--- src/rtl/adc_sample_averager_if.sv ---
// adc_sample_averager_if
// Groups the sample input stream and the averaged-result handshake that pass
// between the ADC capture path, the averager and the downstream consumer.
//   in_valid  : single-cycle pulse, in_data holds a new conversion
//   in_data   : WIDTH-bit conversion value
//   out_valid : out_data holds an unconsumed average
//   out_ready : consumer takes out_data this cycle when out_valid=1
//   out_data  : WIDTH-bit averaged result
// Modports:
//   master : environment side (drives samples and ready, observes results)
//   slave  : averager side (consumes samples and ready, drives results)
interface adc_sample_averager_if #(
    parameter int WIDTH = 8
);
    logic             in_valid;
    logic [WIDTH-1:0] in_data;
    logic             out_valid;
    logic             out_ready;
    logic [WIDTH-1:0] out_data;

    modport master (
        output in_valid,
        output in_data,
        output out_ready,
        input  out_valid,
        input  out_data
    );

    modport slave (
        input  in_valid,
        input  in_data,
        input  out_ready,
        output out_valid,
        output out_data
    );
endinterface

--- src/rtl/adc_sample_averager.sv ---
// adc_sample_averager
// Averages each block of 2^LOG2_N accepted ADC conversions into one result and
// offers it on a valid/ready handshake. Results that complete while the output
// slot is still held by the consumer are dropped and counted.
// Ports:
//   clk           : system clock, rising edge
//   rst           : synchronous active-low reset
//   en            : sample accept enable (partial sum held while 0)
//   clr           : clears the partial accumulation only
//   bus           : sample input stream and result handshake (slave side)
//   fill_count    : samples accumulated in the current block
//   overrun_count : saturating count of dropped results
module adc_sample_averager #(
    parameter int WIDTH     = 8,
    parameter int LOG2_N    = 2,
    parameter int OVR_WIDTH = 8,
    localparam int FILL_W   = (LOG2_N > 0) ? LOG2_N : 1
) (
    input  logic                   clk,
    input  logic                   rst,
    input  logic                   en,
    input  logic                   clr,
    adc_sample_averager_if.slave   bus,
    output logic [FILL_W-1:0]      fill_count,
    output logic [OVR_WIDTH-1:0]   overrun_count
);

    localparam int ACC_W = WIDTH + LOG2_N;
    localparam int N     = 1 << LOG2_N;

    typedef enum logic {
        EMPTY = 1'b0,
        FULL  = 1'b1
    } state_t;

    state_t           state_q;
    state_t           state_d;
    logic [ACC_W-1:0] acc;
    logic [ACC_W-1:0] sum;
    logic [ACC_W-1:0] shifted;
    logic [WIDTH-1:0] result;
    logic [WIDTH-1:0] out_data_q;
    logic             accept;
    logic             complete;
    logic             load;
    logic             drop;

    // clr wins over a coincident pulse, so a cleared cycle never accepts.
    assign accept   = en && bus.in_valid && !clr;
    // With LOG2_N=0 fill_count never leaves 0, so every accepted sample completes.
    assign complete = accept && (fill_count == FILL_W'(N - 1));
    assign sum      = acc + ACC_W'(bus.in_data);
    assign shifted  = sum >> LOG2_N;
    assign result   = shifted[WIDTH-1:0];

    assign bus.out_valid = (state_q == FULL);
    assign bus.out_data  = out_data_q;

    // Output slot control: a completion with the slot being drained in the
    // same cycle reloads it directly, so there is no bubble and no overrun.
    always_comb begin
        state_d = state_q;
        load    = 1'b0;
        drop    = 1'b0;
        case (state_q)
            EMPTY: begin
                if (complete) begin
                    state_d = FULL;
                    load    = 1'b1;
                end
            end
            FULL: begin
                if (complete) begin
                    if (bus.out_ready) begin
                        load = 1'b1;
                    end else begin
                        drop = 1'b1;
                    end
                end else if (bus.out_ready) begin
                    state_d = EMPTY;
                end
            end
            default: state_d = EMPTY;
        endcase
    end

    always_ff @(posedge clk) begin
        if (!rst) begin
            state_q       <= EMPTY;
            acc           <= '0;
            fill_count    <= '0;
            out_data_q    <= '0;
            overrun_count <= '0;
        end else begin
            state_q <= state_d;

            if (clr || complete) begin
                acc        <= '0;
                fill_count <= '0;
            end else if (accept) begin
                acc        <= sum;
                fill_count <= fill_count + FILL_W'(1);
            end

            if (load) begin
                out_data_q <= result;
            end

            if (drop && (overrun_count != {OVR_WIDTH{1'b1}})) begin
                overrun_count <= overrun_count + OVR_WIDTH'(1);
            end
        end
    end

endmodule

--- src/flat_wrapper.sv ---
// flat-port wrapper written by rule: the top's interface ports become plain ports
module adc_sample_averager_flat 
#(
    parameter int WIDTH     = 8,
    parameter int LOG2_N    = 2,
    parameter int OVR_WIDTH = 8,
    localparam int FILL_W   = (LOG2_N > 0) ? LOG2_N : 1
)
  (clk, rst, en, clr, fill_count, overrun_count, bus_in_valid, bus_in_data, bus_out_ready, bus_out_valid, bus_out_data);
  adc_sample_averager_if #(.WIDTH(WIDTH)) bus_i ();
  input  logic clk;
  input  logic rst;
  input  logic en;
  input  logic clr;
  output logic [FILL_W-1:0] fill_count;
  output logic [OVR_WIDTH-1:0] overrun_count;
  input wire logic [$bits(bus_i.in_valid)-1:0] bus_in_valid;
  input wire logic [$bits(bus_i.in_data)-1:0] bus_in_data;
  input wire logic [$bits(bus_i.out_ready)-1:0] bus_out_ready;
  output wire logic [$bits(bus_i.out_valid)-1:0] bus_out_valid;
  output wire logic [$bits(bus_i.out_data)-1:0] bus_out_data;
  assign bus_i.in_valid = bus_in_valid;
  assign bus_i.in_data = bus_in_data;
  assign bus_i.out_ready = bus_out_ready;
  assign bus_out_valid = bus_i.out_valid;
  assign bus_out_data = bus_i.out_data;
  adc_sample_averager #(.WIDTH(WIDTH), .LOG2_N(LOG2_N), .OVR_WIDTH(OVR_WIDTH)) u_core (.clk(clk), .rst(rst), .en(en), .clr(clr), .bus(bus_i), .fill_count(fill_count), .overrun_count(overrun_count));
endmodule
--- config.mk ---
export PLATFORM = asap7
export DESIGN_NAME = adc_sample_averager_flat
export DESIGN_NICKNAME = d
export VERILOG_FILES = /design/src/rtl/adc_sample_averager_if.sv /design/src/rtl/adc_sample_averager.sv /design/src/flat_wrapper.sv
export SDC_FILE = /design/constraint.sdc
export NUM_CORES = 1
export LEC_CHECK = 0
export ABC_AREA = 1
export BUFFER_PORTS_ARGS = -buffer_cell BUFx2_ASAP7_75t_R
export CAP_MARGIN = 20
export CELL_PAD_IN_SITES_DETAIL_PLACEMENT = 0
export CELL_PAD_IN_SITES_GLOBAL_PLACEMENT = 1
export CORE_ASPECT_RATIO = 0.7
export CORE_MARGIN = 1
export CORE_UTILIZATION = 45
export CORNER = WC
export CTS_BUF_LIST = BUFx4_ASAP7_75t_R BUFx8_ASAP7_75t_R BUFx16f_ASAP7_75t_R
export DETAILED_ROUTE_END_ITERATION = 10
export PLACE_DENSITY = 0.81
export SETUP_SLACK_MARGIN = 5.0
export SLEW_MARGIN = 20
export SYNTH_ARGS = -nofsm -noshare
export SYNTH_HDL_FRONTEND = slang
export SYNTH_SLANG_ARGS = --single-unit
--- constraint.sdc ---
# times in ps, capacitances in fF
create_clock -name clk -period 675 [get_ports clk]
set_input_delay 33.75 -clock clk [delete_from_list [all_inputs] [get_ports clk]]
set_output_delay 33.75 -clock clk [all_outputs]
set_load 2 [all_outputs]
--- asap7_excerpts/config.mk ---
# Excerpt of asap7/config.mk
# A value set with ?= is a default, which the design's own settings replace.
export DONT_USE_CELLS          = *x1p*_ASAP7* *xp*_ASAP7*
export DONT_USE_CELLS          += SDF* ICG*
export MIN_ROUTING_LAYER       ?= M2
export MIN_CLK_ROUTING_LAYER   ?= M4
export MAX_ROUTING_LAYER       ?= M7
--- asap7_excerpts/tech.lef ---
# Excerpt of asap7/lef/asap7_tech_1x_201209.lef
LAYER M2
  TYPE ROUTING ;
  DIRECTION HORIZONTAL ;
  WIDTH 0.018 ;
  PITCH 0.045 0.036 ;
END M2
LAYER M3
  TYPE ROUTING ;
  DIRECTION VERTICAL ;
  PITCH 0.036 ;
  WIDTH 0.018 ;
END M3
LAYER M4
  TYPE ROUTING ;
  DIRECTION HORIZONTAL ;
  PITCH 0.048 ;
  WIDTH 0.024 ;
END M4
LAYER M5
  TYPE ROUTING ;
  DIRECTION VERTICAL ;
  PITCH 0.048 ;
  WIDTH 0.024 ;
END M5
LAYER M6
  TYPE ROUTING ;
  DIRECTION HORIZONTAL ;
  PITCH 0.064 ;
  WIDTH 0.032 ;
END M6
LAYER M7
  TYPE ROUTING ;
  DIRECTION VERTICAL ;
  PITCH 0.064 ;
  WIDTH 0.032 ;
  TYPE ROUTING ;
  DIRECTION VERTICAL ;
END M7
# Excerpt of asap7/lef/asap7sc7p5t_28_R_1x_220121a.lef
SITE asap7sc7p5t
  CLASS CORE ;
  SIZE 0.054 BY 0.270 ;
END asap7sc7p5t
--- asap7_excerpts/setRC.tcl ---
# Excerpt of asap7/setRC.tcl
# kohm/um and fF/um, for estimates until the routed wires are extracted.
set_layer_rc -layer M2 -resistance 4.62311E-02 -capacitance 1.84542E-01
set_layer_rc -layer M3 -resistance 3.63251E-02 -capacitance 1.53955E-01
set_layer_rc -layer M4 -resistance 2.03083E-02 -capacitance 1.89434E-01
set_layer_rc -layer M5 -resistance 1.93005E-02 -capacitance 1.71593E-01
set_layer_rc -layer M6 -resistance 1.18619E-02 -capacitance 1.76146E-01
set_layer_rc -layer M7 -resistance 1.25311E-02 -capacitance 1.47030E-01
set_wire_rc -signal -resistance 3.23151E-02 -capacitance 1.73323E-01
set_wire_rc -clock -resistance 5.13971E-02 -capacitance 1.44549E-01
--- asap7_excerpts/cells.lib ---
/* An excerpt, not the whole library; the values are those that the flow read. It holds, for a
   selection of cell families, the type with the most total area after synthesis of run 1. Some
   cells of the worst setup path after layout of run 1 are included. Delay tables are given for some
   arcs of that path, cut to the rows and columns near its slews and loads. Of an arc's conditions,
   only those that set its delay on the path are kept. Units and nominal conditions, the same in
   each file, are given once. Everything else is left out. */
/* asap7/lib/NLDM/asap7sc7p5t_AO_RVT_SS_nldm_211120.lib.gz */
library (asap7sc7p5t_AO_RVT_SS_nldm_211120) {
  delay_model : table_lookup;
  capacitive_load_unit (1,ff);
  leakage_power_unit : "1pW";
  time_unit : "1ps";
  voltage_unit : "1V";
  nom_temperature : 100;
  nom_voltage : 0.63;
  operating_conditions (PVT_0P63V_100C) {
    process : 1;
    temperature : 100;
    voltage : 0.63;
  }
  lu_table_template (delay_template_7x7_x1) {
    variable_1 : input_net_transition;
    variable_2 : total_output_net_capacitance;
  }
  cell (AOI21x1_ASAP7_75t_R) {
    area : 0.11664;
    leakage_power () {
      value : 1808.77;
    }
    pin (Y) {
      direction : output;
      function : "(!A1 * !B) + (!A2 * !B)";
      max_capacitance : 23.04;
      timing () {
        related_pin : "A2";
        timing_sense : negative_unate;
        timing_type : combinational;
        cell_rise (delay_template_7x7_x1) {
          index_1 ("20, 40");
          index_2 ("0.36, 0.72");
          values ( \
            "16.424, 18.8221", \
            "19.9613, 22.8421" \
          );
        }
      }
    }
    pin (A1) {
      direction : input;
      capacitance : 1.02945;
      rise_capacitance : 1.02081;
      fall_capacitance : 1.02945;
    }
    pin (A2) {
      direction : input;
      capacitance : 0.885352;
      rise_capacitance : 0.885352;
      fall_capacitance : 0.883103;
    }
    pin (B) {
      direction : input;
      capacitance : 1.06635;
      rise_capacitance : 1.06635;
      fall_capacitance : 1.06424;
    }
  }
}
/* asap7/lib/NLDM/asap7sc7p5t_INVBUF_RVT_SS_nldm_220122.lib.gz */
library (asap7sc7p5t_INVBUF_RVT_SS_nldm_211120) {
  lu_table_template (delay_template_7x7_x1) {
    variable_1 : input_net_transition;
    variable_2 : total_output_net_capacitance;
  }
  cell (INVx1_ASAP7_75t_R) {
    area : 0.04374;
    pin (Y) {
      direction : output;
      function : "!A";
      max_capacitance : 46.08;
      timing () {
        related_pin : "A";
        timing_sense : negative_unate;
        timing_type : combinational;
        cell_fall (delay_template_7x7_x1) {
          index_1 ("20, 40, 80, 160");
          index_2 ("0.72, 1.44, 2.88");
          values ( \
            "13.3213, 17.2632, 24.2587", \
            "17.9629, 23.5335, 31.9242", \
            "24.2246, 32.2549, 44.0278", \
            "32.7812, 43.8698, 60.0924" \
          );
        }
      }
    }
    pin (A) {
      direction : input;
      capacitance : 0.578766;
      rise_capacitance : 0.578766;
      fall_capacitance : 0.578112;
    }
  }
}
/* asap7/lib/NLDM/asap7sc7p5t_OA_RVT_SS_nldm_211120.lib.gz */
library (asap7sc7p5t_OA_RVT_SS_nldm_211120) {
  lu_table_template (delay_template_7x7_x1) {
    variable_1 : input_net_transition;
    variable_2 : total_output_net_capacitance;
  }
  cell (OAI21x1_ASAP7_75t_R) {
    area : 0.11664;
    pin (Y) {
      direction : output;
      function : "(!A1 * !A2) + (!B)";
      max_capacitance : 46.08;
      timing () {
        related_pin : "B";
        timing_sense : negative_unate;
        timing_type : combinational;
        when : "(!A1 * A2)";
        cell_rise (delay_template_7x7_x1) {
          index_1 ("20, 40");
          index_2 ("0.72, 1.44");
          values ( \
            "13.127, 16.0985", \
            "17.3281, 21.4782" \
          );
        }
      }
    }
    pin (A1) {
      direction : input;
      capacitance : 1.02824;
      rise_capacitance : 1.02824;
      fall_capacitance : 1.01848;
    }
    pin (A2) {
      direction : input;
      capacitance : 0.874367;
      rise_capacitance : 0.874367;
      fall_capacitance : 0.872499;
    }
    pin (B) {
      direction : input;
      capacitance : 1.16756;
      rise_capacitance : 1.16664;
      fall_capacitance : 1.16756;
    }
  }
}
/* asap7/lib/NLDM/asap7sc7p5t_SEQ_RVT_SS_nldm_220123.lib */
library (asap7sc7p5t_SEQ_RVT_SS_nldm_220123) {
  lu_table_template (delay_template_7x7) {
    variable_1 : input_net_transition;
    variable_2 : total_output_net_capacitance;
  }
  cell (DFFHQNx1_ASAP7_75t_R) {
    area : 0.2916;
    leakage_power () {
      value : 3148.24;
    }
    pin (QN) {
      direction : output;
      function : "IQN";
      max_capacitance : 46.08;
      timing () {
        related_pin : "CLK";
        timing_sense : non_unate;
        timing_type : rising_edge;
        cell_rise (delay_template_7x7) {
          index_1 ("20, 40, 80");
          index_2 ("1.44, 2.88");
          values ( \
            "82.0118, 94.5251", \
            "88.81, 101.323", \
            "99.1698, 111.686" \
          );
        }
      }
    }
    pin (CLK) {
      direction : input;
      capacitance : 0.446638;
      rise_capacitance : 0.446567;
      fall_capacitance : 0.446638;
    }
    pin (D) {
      direction : input;
      capacitance : 0.524726;
      rise_capacitance : 0.524726;
      fall_capacitance : 0.518657;
    }
    ff (IQN,IQNN) {
      clocked_on : "CLK";
      next_state : "!D";
    }
  }
}
/* asap7/lib/NLDM/asap7sc7p5t_SIMPLE_RVT_SS_nldm_211120.lib.gz */
library (asap7sc7p5t_SIMPLE_RVT_SS_nldm_211120) {
  lu_table_template (delay_template_7x7_x1) {
    variable_1 : input_net_transition;
    variable_2 : total_output_net_capacitance;
  }
  cell (FAx1_ASAP7_75t_R) {
    area : 0.20412;
    pin (CON) {
      direction : output;
      function : "(!A * !B) + (!A * !CI) + (!B * !CI)";
      max_capacitance : 46.08;
      timing () {
        related_pin : "CI";
        timing_sense : negative_unate;
        timing_type : combinational;
        when : "(!A * B)";
        cell_rise (delay_template_7x7_x1) {
          index_1 ("10, 20, 40");
          index_2 ("1.44, 2.88");
          values ( \
            "38.8267, 57.3897", \
            "41.5366, 60.1928", \
            "47.5405, 66.3862" \
          );
        }
      }
    }
    pin (SN) {
      direction : output;
      function : "(A * B * !CI) + (A * !B * CI) + (!A * B * CI) + (!A * !B * !CI)";
      max_capacitance : 46.08;
    }
    pin (A) {
      direction : input;
      capacitance : 1.68142;
      rise_capacitance : 1.68142;
      fall_capacitance : 1.67812;
    }
    pin (B) {
      direction : input;
      capacitance : 1.83977;
      rise_capacitance : 1.83875;
      fall_capacitance : 1.83977;
    }
    pin (CI) {
      direction : input;
      capacitance : 1.3961;
      rise_capacitance : 1.3915;
      fall_capacitance : 1.3961;
    }
  }
  cell (NAND2x1_ASAP7_75t_R) {
    area : 0.08748;
    pin (Y) {
      direction : output;
      function : "(!A) + (!B)";
      max_capacitance : 46.08;
      timing () {
        related_pin : "B";
        timing_sense : negative_unate;
        timing_type : combinational;
        cell_rise (delay_template_7x7_x1) {
          index_1 ("20, 40");
          index_2 ("0.72, 1.44, 2.88");
          values ( \
            "17.548, 22.3197, 31.8669", \
            "23.1055, 29.3877, 39.2225" \
          );
        }
      }
    }
    pin (A) {
      direction : input;
      capacitance : 0.924899;
      rise_capacitance : 0.924899;
      fall_capacitance : 0.89242;
    }
    pin (B) {
      direction : input;
      capacitance : 0.924444;
      rise_capacitance : 0.924352;
      fall_capacitance : 0.924444;
    }
  }
  cell (NOR2x1_ASAP7_75t_R) {
    area : 0.08748;
    leakage_power () {
      value : 1352.53;
    }
    pin (Y) {
      direction : output;
      function : "(!A * !B)";
      max_capacitance : 46.08;
    }
    pin (A) {
      direction : input;
      capacitance : 0.940205;
      rise_capacitance : 0.913092;
      fall_capacitance : 0.940205;
    }
    pin (B) {
      direction : input;
      capacitance : 0.955654;
      rise_capacitance : 0.955654;
      fall_capacitance : 0.953931;
    }
  }
  cell (XOR2x2_ASAP7_75t_R) {
    area : 0.16038;
    leakage_power () {
      value : 3291.53;
    }
    pin (Y) {
      direction : output;
      function : "(A * !B) + (!A * B)";
      max_capacitance : 92.16;
    }
    pin (A) {
      direction : input;
      capacitance : 0.847255;
      rise_capacitance : 0.783507;
      fall_capacitance : 0.847255;
    }
    pin (B) {
      direction : input;
      capacitance : 0.901156;
      rise_capacitance : 0.901156;
      fall_capacitance : 0.893152;
    }
  }
}
[After elaboration in Yosys (flattened, before gate mapping)]
Index checks and enable logic that the tools add are counted.
W data, S select, Z words.
Word-level totals
  register bits: 29
  input bits: 14
  logic and storage cells: 28
Operators by class
  add/sub/neg operators: 3
  bitwise gates (word level): 2
  reduce and logical (&&, ||, !) cells: 7
  multiplexer cells: 9
  equal/unequal tests: 2
Operators by type and width (count)
  $add A10 B8 Y10: 1
  $add A8 B1 Y8 const B: 1
  $ne A8 B8 Y1 const B: 1
  $mux W1: 7
  $logic_and A1 B1 Y1: 4
  $pmux W1 S2: 2
  $add A2 B1 Y2 const B: 1
  $eq A2 B2 Y1 const B: 1
  $not A1 Y1: 2
  $reduce_or A2 Y1: 1
  $logic_not A1 Y1: 1
  $logic_or A1 B1 Y1: 1

[Longest topological paths before layout]
Gate-level depths: netlist of run 1.
  word-level depth: 6
  depth in mapped cells: 11
  mapped depth without buffers: 11

[Worst setup path before layout of run 1]
OpenSTA, ideal clock, no wires.
  path kind: register -> register
  from: reg u_core.acc[0]
  to: reg u_core.out_data_q[6], in the netlist u_core.bus.out_data[6]
  setup time: 30.0 ps
  buffers on the path: 0
  data required time: 645.0 ps
  setup slack: 285.8 ps
  stages on the path, launching flop included: 12
  period minus slack after synthesis: 389.2 ps
  arrival: 359.2 ps
  cell sequence: DFFHQNx1 INVx1 NAND2x1 INVx1 FAx1 INVx1 OAI21x1 AOI21x1 NAND2x1 OAI21x1 XOR2x2 AOI21x1
Between the ends
  word-level cells in the longest chain between the ends: 1
Ends and longest elaborated chain
  from (decl): line adc_sample_averager.sv:38  | logic [ACC_W-1:0] acc;
  from (signal assigned): line adc_sample_averager.sv:101  | acc <= sum;
  $add A10 B8 Y10: line adc_sample_averager.sv:52  | assign sum = acc + ACC_W'(bus.in_data);
  to (signal assigned): line adc_sample_averager.sv:106  | out_data_q <= result;
  to (decl): line adc_sample_averager.sv:42  | logic [WIDTH-1:0] out_data_q;
Every way passes these cells.
A chain may end at the register's enable or synchronous reset.

[Final worst setup path of run 1]
  from: reg u_core.acc[0]
  to: reg u_core.acc[8]
Between the ends
  word-level cells in the longest chain between the ends: 1
Ends and longest elaborated chain (line)
  $add A10 B8 Y10: adc_sample_averager.sv:52
Every way passes these cells.

[Cells and area after synthesis of run 1, for the excerpt's cell types]
Instances and area
  DFFHQNx1: count 29, total area 8.456 um^2
  AOI21x1: count 28, total area 3.266 um^2
  XOR2x2: count 13, total area 2.085 um^2
  NOR2x1: count 22, total area 1.925 um^2
  INVx1: count 40, total area 1.750 um^2
  NAND2x1: count 16, total area 1.400 um^2
  OAI21x1: count 12, total area 1.400 um^2
  FAx1: count 1, total area 0.204 um^2
  types not in the excerpt (19): count 53, total area 5.424 um^2
  total: count 214, total area 25.909 um^2

[Worst setup path after layout of run 1, arc by arc]
Extracted parasitics: loads include the wires, and delays are computed at the effective capacitance, not at the whole load.
Launch
  path kind: register -> register
  launch clock arrival: 76.7 ps
Arc by arc
  DFFHQNx1: timing arc CLK to QN, edges rise to rise, wire delay to the input 0.0 ps, input slew 28.7 ps, output load 2.38 fF, arc delay 93.0 ps, arrival at the output 169.6 ps
  INVx1: timing arc A to Y, edges rise to fall, wire delay to the input 0.2 ps, input slew 52.5 ps, output load 0.96 fF, arc delay 22.0 ps, arrival at the output 191.8 ps
  NAND2x1: timing arc B to Y, edges fall to rise, wire delay to the input 0.0 ps, input slew 22.5 ps, output load 1.66 fF, arc delay 24.6 ps, arrival at the output 216.5 ps
  INVx1: timing arc A to Y, edges rise to fall, wire delay to the input 0.2 ps, input slew 34.7 ps, output load 1.56 fF, arc delay 22.5 ps, arrival at the output 239.1 ps
  FAx1: timing arc CI to CON, edges fall to rise, wire delay to the input 0.1 ps, input slew 24.2 ps, output load 1.89 fF, arc delay 48.6 ps, arrival at the output 287.8 ps
  INVx1: timing arc A to Y, edges rise to fall, wire delay to the input 0.1 ps, input slew 85.7 ps, output load 1.27 fF, arc delay 31.1 ps, arrival at the output 319.0 ps
  OAI21x1: timing arc B to Y, edges fall to rise, wire delay to the input 0.1 ps, input slew 33.1 ps, output load 0.96 fF, arc delay 17.1 ps, arrival at the output 336.3 ps
  AOI21x1: timing arc A2 to Y, edges rise to fall, wire delay to the input 0.1 ps, input slew 33.0 ps, output load 2.56 fF, arc delay 26.2 ps, arrival at the output 362.5 ps
  NAND2x1: timing arc B to Y, edges fall to rise, wire delay to the input 0.3 ps, input slew 34.1 ps, output load 0.98 fF, arc delay 23.5 ps, arrival at the output 386.4 ps
  OAI21x1: timing arc A2 to Y, edges rise to fall, wire delay to the input 0.1 ps, input slew 26.7 ps, output load 1.06 fF, arc delay 17.9 ps, arrival at the output 404.3 ps
  XOR2x2: timing arc A to Y, edges fall to fall, wire delay to the input 0.1 ps, input slew 21.4 ps, output load 2.07 fF, arc delay 46.8 ps, arrival at the output 451.2 ps
  AOI21x1: timing arc A2 to Y, edges fall to rise, wire delay to the input 0.1 ps, input slew 22.5 ps, output load 0.56 fF, arc delay 18.2 ps, arrival at the output 469.5 ps
At the end point
  arrival: 469.6 ps
  data required time: 729.5 ps
  setup slack: 260.0 ps

==> results of run 1 <==
-- per-stage QoR --
stage	std cells	power [uW]	utilization
6_report	294	83.04	0.5355
5_1_grt	294	85.37	0.5355
4_1_cts	294	83.67	0.5355
3_5_place_dp	286	52.17	0.5191
3_3_place_gp	286	52.15	0.5191
2_1_floorplan	214	50.07	-
-- worst min path at each step --
stage | endpoint | slack, ps | start | depth (start not counted)
final | u_core.acc[0]$_SDFFE_PP0P_ | 9 | bus_in_data[0] | 3
after global routing | u_core.acc[0]$_SDFFE_PP0P_ | 8 | bus_in_data[0] | 3
after CTS | u_core.acc[0]$_SDFFE_PP0P_ | 8 | bus_in_data[0] | 3
after detailed placement | u_core.overrun_count[5]$_SDFFE_PN0P_ | 88 | u_core.overrun_count[5]$_SDFFE_PN0P_ | 1
after global placement | u_core.overrun_count[5]$_SDFFE_PN0P_ | 88 | u_core.overrun_count[5]$_SDFFE_PN0P_ | 1
after floorplan | u_core.acc[0]$_SDFFE_PP0P_ | 61 | bus_in_data[0] | 2
-- flip-flops by register name, indices dropped and copies added, names as in the netlist --
register,cells
u_core.acc,10
u_core.bus.out_data,8
u_core.bus.out_valid,1
u_core.fill_count,2
u_core.overrun_count,8
-- layout by cell type (no fill, tap or decap), types with 8 or more instances in the layout --
cell,instances
NAND2x1_ASAP7_75t_R,16
INVx1_ASAP7_75t_R,40
AO21x1_ASAP7_75t_R,12
DFFHQNx1_ASAP7_75t_R,29
OAI21x1_ASAP7_75t_R,12
XOR2x2_ASAP7_75t_R,13
NOR2x1_ASAP7_75t_R,22
BUFx2_ASAP7_75t_R,32
AND2x2_ASAP7_75t_R,8
AOI21x1_ASAP7_75t_R,28
-- layout make-up --
class / instances / area, um2
fillers: 309 / 26.01
repair buffers: 32 / 2.333
flip-flops and latches: 29 / 8.456
inverters: 45 / 2.056
clock inverters: 1 / 0.05832
well taps: 46 / 1.341
clock buffers: 7 / 0.8602
multi-input cells: 134 / 14.89
-- worst max-delay path: cells and delay by family, from the launching register on --
kind | cells | cell delay (ps)
AO/OA/AOI/OAI | 4 | 79
XOR/XNOR | 1 | 47
adder cells (fa/ha/maj) | 1 | 49
flip-flops | 1 | 93
buffers and inverters | 3 | 76
AND/OR/NAND/NOR | 2 | 48
-- power groups by stage --
| stage | clock (uW) | combinational [uW] | sequential, uW |
|---|---|---|---|
| 5_1_grt | 34.2 | 10.3 | 40.8 |
| 2_1_floorplan | 0 | 7.79 | 42.3 |
| 3_5_place_dp | 0 | 9.84 | 42.3 |
| 6_report | 32.4 | 9.82 | 40.8 |
| 3_3_place_gp | 0 | 9.81 | 42.3 |
| 4_1_cts | 33.0 | 9.88 | 40.8 |
-- per-layer routing --
| metal | part of all wire | up-vias | track usage |
|---|---|---|---|
| M6 | 0 | 0 | 0 |
| M3 | 0.41 | 62 | 0.09822 |
| M1 | - | 726 | - |
| M5 | 0.042 | 0 | 0.02217 |
| M2 | 0.47 | 890 | 0.1449 |
| M4 | 0.073 | 24 | 0.02779 |
| M7 | 0 | - | 0 |
-- cell families after synthesis --
| logic type | synth area share |
|---|---|
| AOI/OAI and AO/OA | 0.2589 |
| and+or+nand+nor | 0.2110 |
| buffers and inverters | 0.09904 |
| DFF | 0.3264 |
| xor gates and xnor gates | 0.08666 |
| adders and majority gates | 0.01801 |
==> flow_metrics.tcl, run 1 <==
set metrics [dict create \
    status "complete, no violations" \
    crit_end "u_core.acc[8]$_SDFFE_PP0P_" \
    timing.final.hold_violations 0 \
    syn-instance-count 214 \
    timing.hold.ws_ps 9.387 \
    worstRegToRegCells 11 \
    synth.top_cells.by_count "INVx1_ASAP7_75t_R, DFFHQNx1_ASAP7_75t_R, AOI21x1_ASAP7_75t_R, NOR2x1_ASAP7_75t_R, NAND2x1_ASAP7_75t_R" \
    critical_path.max_fanout 3 \
    mappedNetlistNets 229 \
    ys.warnings.count 1 \
    via_count 1702 \
    cts_resized 0 \
    hold_path.class "primary input to flop" \
    drt-vias-per-instance 5.789 \
    clock_path_buffers 2 \
    avgSynthCellArea_um2 0.1211 \
    critical-path-slowest-cell "DFFHQNx1_ASAP7_75t_R" \
    number_of_sinks_driven_by_the_clock_tree 29 \
    die_height_um 8.348 \
    first_pass_drt_iterations 2 \
    reg2reg_slack_ps 260 \
    clk_latency_worst_skew_pair_ps 78 \
    clockPowerShare 0.390 \
    initial_utilization 0.4626 \
    detailroute.wirelength.m3_um 168 \
    syn_to_final_growth_pct 15.76 \
    grt_overflow 0 \
    synth_largest_area_cell "DFFHQNx1_ASAP7_75t_R" \
    sw_frac_of_total 0.2384 \
    postCtsSetupBuffers 0 \
    max_freq_mhz 2409 \
    most_instantiated_library_cell_after_synthesis "INVx1_ASAP7_75t_R" \
    yosys-top-cells-area "DFFHQNx1_ASAP7_75t_R, AOI21x1_ASAP7_75t_R, XOR2x2_ASAP7_75t_R" \
    comb_power_frac 0.118 \
    number_of_register_bits_inferred_by_synthesis 29 \
    fin_skew_ps 4.050 \
    setup_slack_ps 260.0 \
    floorplan.core_area_um2 56.00 \
    final.period_utilization 0.6149 \
    synth_top_flop_cell "DFFHQNx1_ASAP7_75t_R" \
    yosys.cell_types.count 27 \
    clock_tree.root_cell "BUFx4_ASAP7_75t_R" \
    floorplan.die_area_um2 92.40 \
    drtIter0Drc 49 \
    power.share.sequential 0.492 \
    grt_max_degree 17 \
    place_hpwl_um 332 \
    design_area_um2 29.99 \
    grt.total_usage 0.05949 \
    placed_area_um2 29.07 \
    dpl_worst_slack_ps 263.4 \
    grt_setup_unrepaired "no" \
    htreeDepth 2 \
    port_buffers 32 \
    final_max_slew_viol_count 0 \
    worst_ep_arrival_time_ps 470 \
    grt_pass1_wl_um 697 \
    route.detailed.drc 0 \
    route.detailed.wl_per_inst_um 1.391 \
    end_kind "flop" \
    cts.clk_slew.worst_paths_ps 29 \
    tightest_slew_ps 159.4 \
    power.density_nw_per_um2 2769 \
    setup_violations 0 \
    power.static_leakage_uw 0.3828 \
    timing.setup.critical_path_class "flop to flop" \
    drv_cap 0 \
    floorplan.io_pins 33 \
    slew_headroom 0.5018 \
    reg2reg_from "u_core.acc[0]$_SDFFE_PP0P_" \
    fp_rows 23 \
    final_layout_size_suffix_gt1_frac 0.3347 \
    p_switching_uw 19.80 \
    synth.yosys.seq_area_share 0.3264 \
    nets 262 \
    clock_tree_from_tritoncts "done" \
    wl_um 409 \
    critPathMaxStageDelay_ps 93 \
    critPathLaunchType "flop" \
    insertedDiodeCount 0 \
    critical_path.cell_chain "INVx1 -> NAND2x1 -> INVx1 -> FAx1 -> INVx1 -> OAI21x1 -> AOI21x1 -> NAND2x1 -> OAI21x1 -> XOR2x2 -> AOI21x1" \
    synth.top_cell.area_share 0.3264 \
    ir_drop_mv 1.385 \
    timing.setup.tns_ps 0 \
    grt_pass1_vias 1594 \
    startpoint "u_core.acc[0]$_SDFFE_PP0P_" \
    fin_crit_ps 415.0 \
    place_congestion 0.5059 \
    m4_length_um 30 \
    critical_path_required_ps 730 \
    ys_async_sr_fraction 0 \
    hold_buffers 0 \
    rr_endpoint "u_core.acc[8]$_SDFFE_PP0P_" \
    post_synth_instance_area_um2 25.91 \
    crit_path_frequent_cell "INVx1_ASAP7_75t_R" \
    drtAntennaViolNets 0 \
    cts-buffers-inserted 5 \
    route.layer.m2.wl_um 193 \
    die-width_um 11.07 \
    intPower_uw 62.86 \
]
Power figures use the tool's default switching activity.
==> run 2: changes to the inputs <==
--- a/config.mk
+++ b/config.mk
@@ -12,11 +12,11 @@
 export CELL_PAD_IN_SITES_GLOBAL_PLACEMENT = 1
 export CORE_ASPECT_RATIO = 0.7
 export CORE_MARGIN = 1
-export CORE_UTILIZATION = 45
+export CORE_UTILIZATION = 44
 export CORNER = WC
 export CTS_BUF_LIST = BUFx4_ASAP7_75t_R BUFx8_ASAP7_75t_R BUFx16f_ASAP7_75t_R
 export DETAILED_ROUTE_END_ITERATION = 10
-export PLACE_DENSITY = 0.81
+export PLACE_DENSITY = 0.79
 export SETUP_SLACK_MARGIN = 5.0
 export SLEW_MARGIN = 20
 export SYNTH_ARGS = -nofsm -noshare
==> constraint.sdc (replaced) <==
# times in ps, capacitances in fF
create_clock -name clk -period 400 [get_ports clk]
set_input_delay 20 -clock clk [delete_from_list [all_inputs] [get_ports clk]]
set_output_delay 20 -clock clk [all_outputs]
set_load 2 [all_outputs]
==> flow_metrics.tcl, run 2 (same netlist as run 1, synthesis figures left out) <==
set metrics [dict create \
    comb_power_frac 0.127 \
    intPower_uw 103.1 \
    end_kind "flop" \
    critical_path.cell_chain "INVx1 -> NAND2x1 -> INVx1 -> FAx1 -> INVx1 -> OAI21x1 -> AOI21x1 -> NAND2x1 -> OAI21x1 -> XOR2x2 -> AOI21x1" \
    grt.total_usage 0.05733 \
    htreeDepth 2 \
    final_cell_mix "BUFx2_ASAP7_75t_R, INVx1_ASAP7_75t_R, DFFHQNx1_ASAP7_75t_R" \
    insertedDiodeCount 0 \
    largest_register_ffs 10 \
    die_height_um 8.420 \
    via_count 1768 \
    timing.setup.critical_path_class "flop to flop" \
    sw_frac_of_total 0.2365 \
    wl_um 422 \
    final.period_utilization 0.9640 \
    timing.final.hold_violations 0 \
    critical_path_required_ps 455 \
    route.detailed.wl_per_inst_um 1.375 \
    number_of_sinks_driven_by_the_clock_tree 29 \
    fin_crit_ps 385.6 \
    floorplan.core_area_um2 56.67 \
    clockPowerShare 0.365 \
    drv_cap 0 \
    setup_violations 0 \
    nets 276 \
    ir_drop_mv 2.135 \
    cts-buffers-inserted 5 \
    critical-path-slowest-cell "DFFHQNx1_ASAP7_75t_R" \
    tightest_slew_ps 126.6 \
    critical-path-top-delay-family "compound AO/OA/AOI/OAI gates" \
    detailroute.wirelength.m3_um 180 \
    m4_length_um 29 \
    drtAntennaViolNets 0 \
    worstPathBufferInverterCount 3 \
    clock_tree.root_cell "BUFx4_ASAP7_75t_R" \
    critPathMaxStageDelay_ps 82 \
    floorplan.die_area_um2 94.06 \
    hold_path.class "primary input to flop" \
    slew_headroom 0.6044 \
    initial_utilization 0.4572 \
    place_congestion 0.5063 \
    design_area_um2 30.90 \
    clock_path_buffers 2 \
    place_hpwl_um 339.1 \
    placedCellCount 293 \
    critPathLaunchType "flop" \
    route.detailed.drc 0 \
    grt_pass1_wl_um 687 \
    die-width_um 11.17 \
    route.layer.m2.wl_um 191 \
    floorplan.io_pins 33 \
    grt_overflow 0 \
    fill_cells 332 \
    power.share.sequential 0.508 \
    crit_path_frequent_cell "INVx1_ASAP7_75t_R" \
    timing.setup.tns_ps 0 \
    status "complete, no violations" \
    placed_area_um2 29.60 \
    worst_ep_arrival_time_ps 440 \
    fp_rows 23 \
    drt-vias-per-instance 5.759 \
    clk_latency_worst_skew_pair_ps 76 \
    post_layout_nonfiller_instances 307 \
    grt_max_degree 16 \
    clock_tree_from_tritoncts "done" \
    critical_path.max_fanout 3 \
    syn_to_final_growth_pct 19.24 \
    final_max_slew_viol_count 0 \
    power.static_leakage_uw 0.4038 \
    power.density_nw_per_um2 4387 \
    report.power.total_uw 135.5 \
    mostFrequentLayoutCell "BUFx2_ASAP7_75t_R" \
    cts.clk_slew.worst_paths_ps 29 \
    drtIter0Drc 25 \
    fin_skew_ps 3.961 \
    final_layout_size_suffix_gt1_frac 0.3678 \
    port_buffers 32 \
    first_pass_drt_iterations 2 \
    largest_register "u_core.acc" \
    max_freq_mhz 2593 \
    p_switching_uw 32.05 \
    grt_setup_unrepaired "yes" \
    grt_pass1_vias 1644 \
]
-- run 2: cell types whose count changed in the layout (fill, tap and decap cells not counted) --
cell	delta
BUFx8_ASAP7_75t_R	-1
BUFx3_ASAP7_75t_R	+1
INVx2_ASAP7_75t_R	-1
BUFx4_ASAP7_75t_R	+1
BUFx2_ASAP7_75t_R	+13
-- run 2: what timing repair did --
action / 4_1_cts / 5_1_grt
resized for setup: 0 / 0
endpoints found under the hold margin: 2 / 0
pin swaps: 1 / 3
setup buffers: 1 / 3
hold buffers: 3 / 0
setup endpoints to repair: 2 / 4
gates cloned: 0 / 0
-- run 2: through the flow --
step	setup slack, ps	hold WS (ps)	utilization
final	14.41	7.796	0.5452
after detailed placement	5.790	80.27	0.5223
after global placement	9.501	79.27	0.5223
after global routing	-10.23	8.173	0.5452
after floorplan	10.80	47.36	-
after CTS	8.129	7.525	0.5413
-- run 2: power groups by stage --
stage / Combinational (uW) / Clock (uW) / Sequential, uW
final: 17.2 / 49.5 / 68.8
after detailed placement: 16.7 / 0 / 71.4
after CTS: 17.2 / 50.0 / 68.9
after global placement: 16.6 / 0 / 71.4
after global routing: 18.1 / 52.4 / 68.8
after floorplan: 13.0 / 0 / 71.3
-- run 2: final timing paths --
kind / from / to / slack (ps) / depth (start not counted)
setup / recovery: u_core.acc[0]$_SDFFE_PP0P_ / u_core.acc[8]$_SDFFE_PP0P_ / 14 / 11
hold / removal: bus_out_ready / u_core.bus.out_valid$_SDFF_PN0_ / 8 / 4
setup reg to reg: u_core.acc[0]$_SDFFE_PP0P_ / u_core.acc[8]$_SDFFE_PP0P_ / 14 / 11
hold reg to reg: u_core.overrun_count[5]$_SDFFE_PN0P_ / u_core.overrun_count[5]$_SDFFE_PN0P_ / 89 / 1
-- run 2: final cells by class --
class | count | area, um2 | share of cell area
clock buffer | 7 | 0.7873 | 0.02548
inverter | 45 | 2.056 | 0.06654
multi-input combinational | 134 | 14.89 | 0.4818
timing repair buffer | 46 | 3.368 | 0.1090
sequential | 29 | 8.456 | 0.2737
tap | 46 | 1.341 | 0.04342
-- run 2: tightest hold or removal path: cells and delay by family --
family                 cells  cell delay (ps)
and+or+nand+nor            1               19
buffers and inverters      2               46
AOI/OAI and AO/OA          1               19
-- run 2: layer usage --
| layer | share of wire | track usage | vias up |
|---|---|---|---|
| M6 | 0 | 0 | 0 |
| M4 | 0.069 | 0.02456 | 24 |
| M7 | 0 | 0 | - |
| M1 | - | - | 753 |
| M2 | 0.45 | 0.1374 | 921 |
| M5 | 0.047 | 0.02004 | 0 |
| M3 | 0.43 | 0.1001 | 70 |
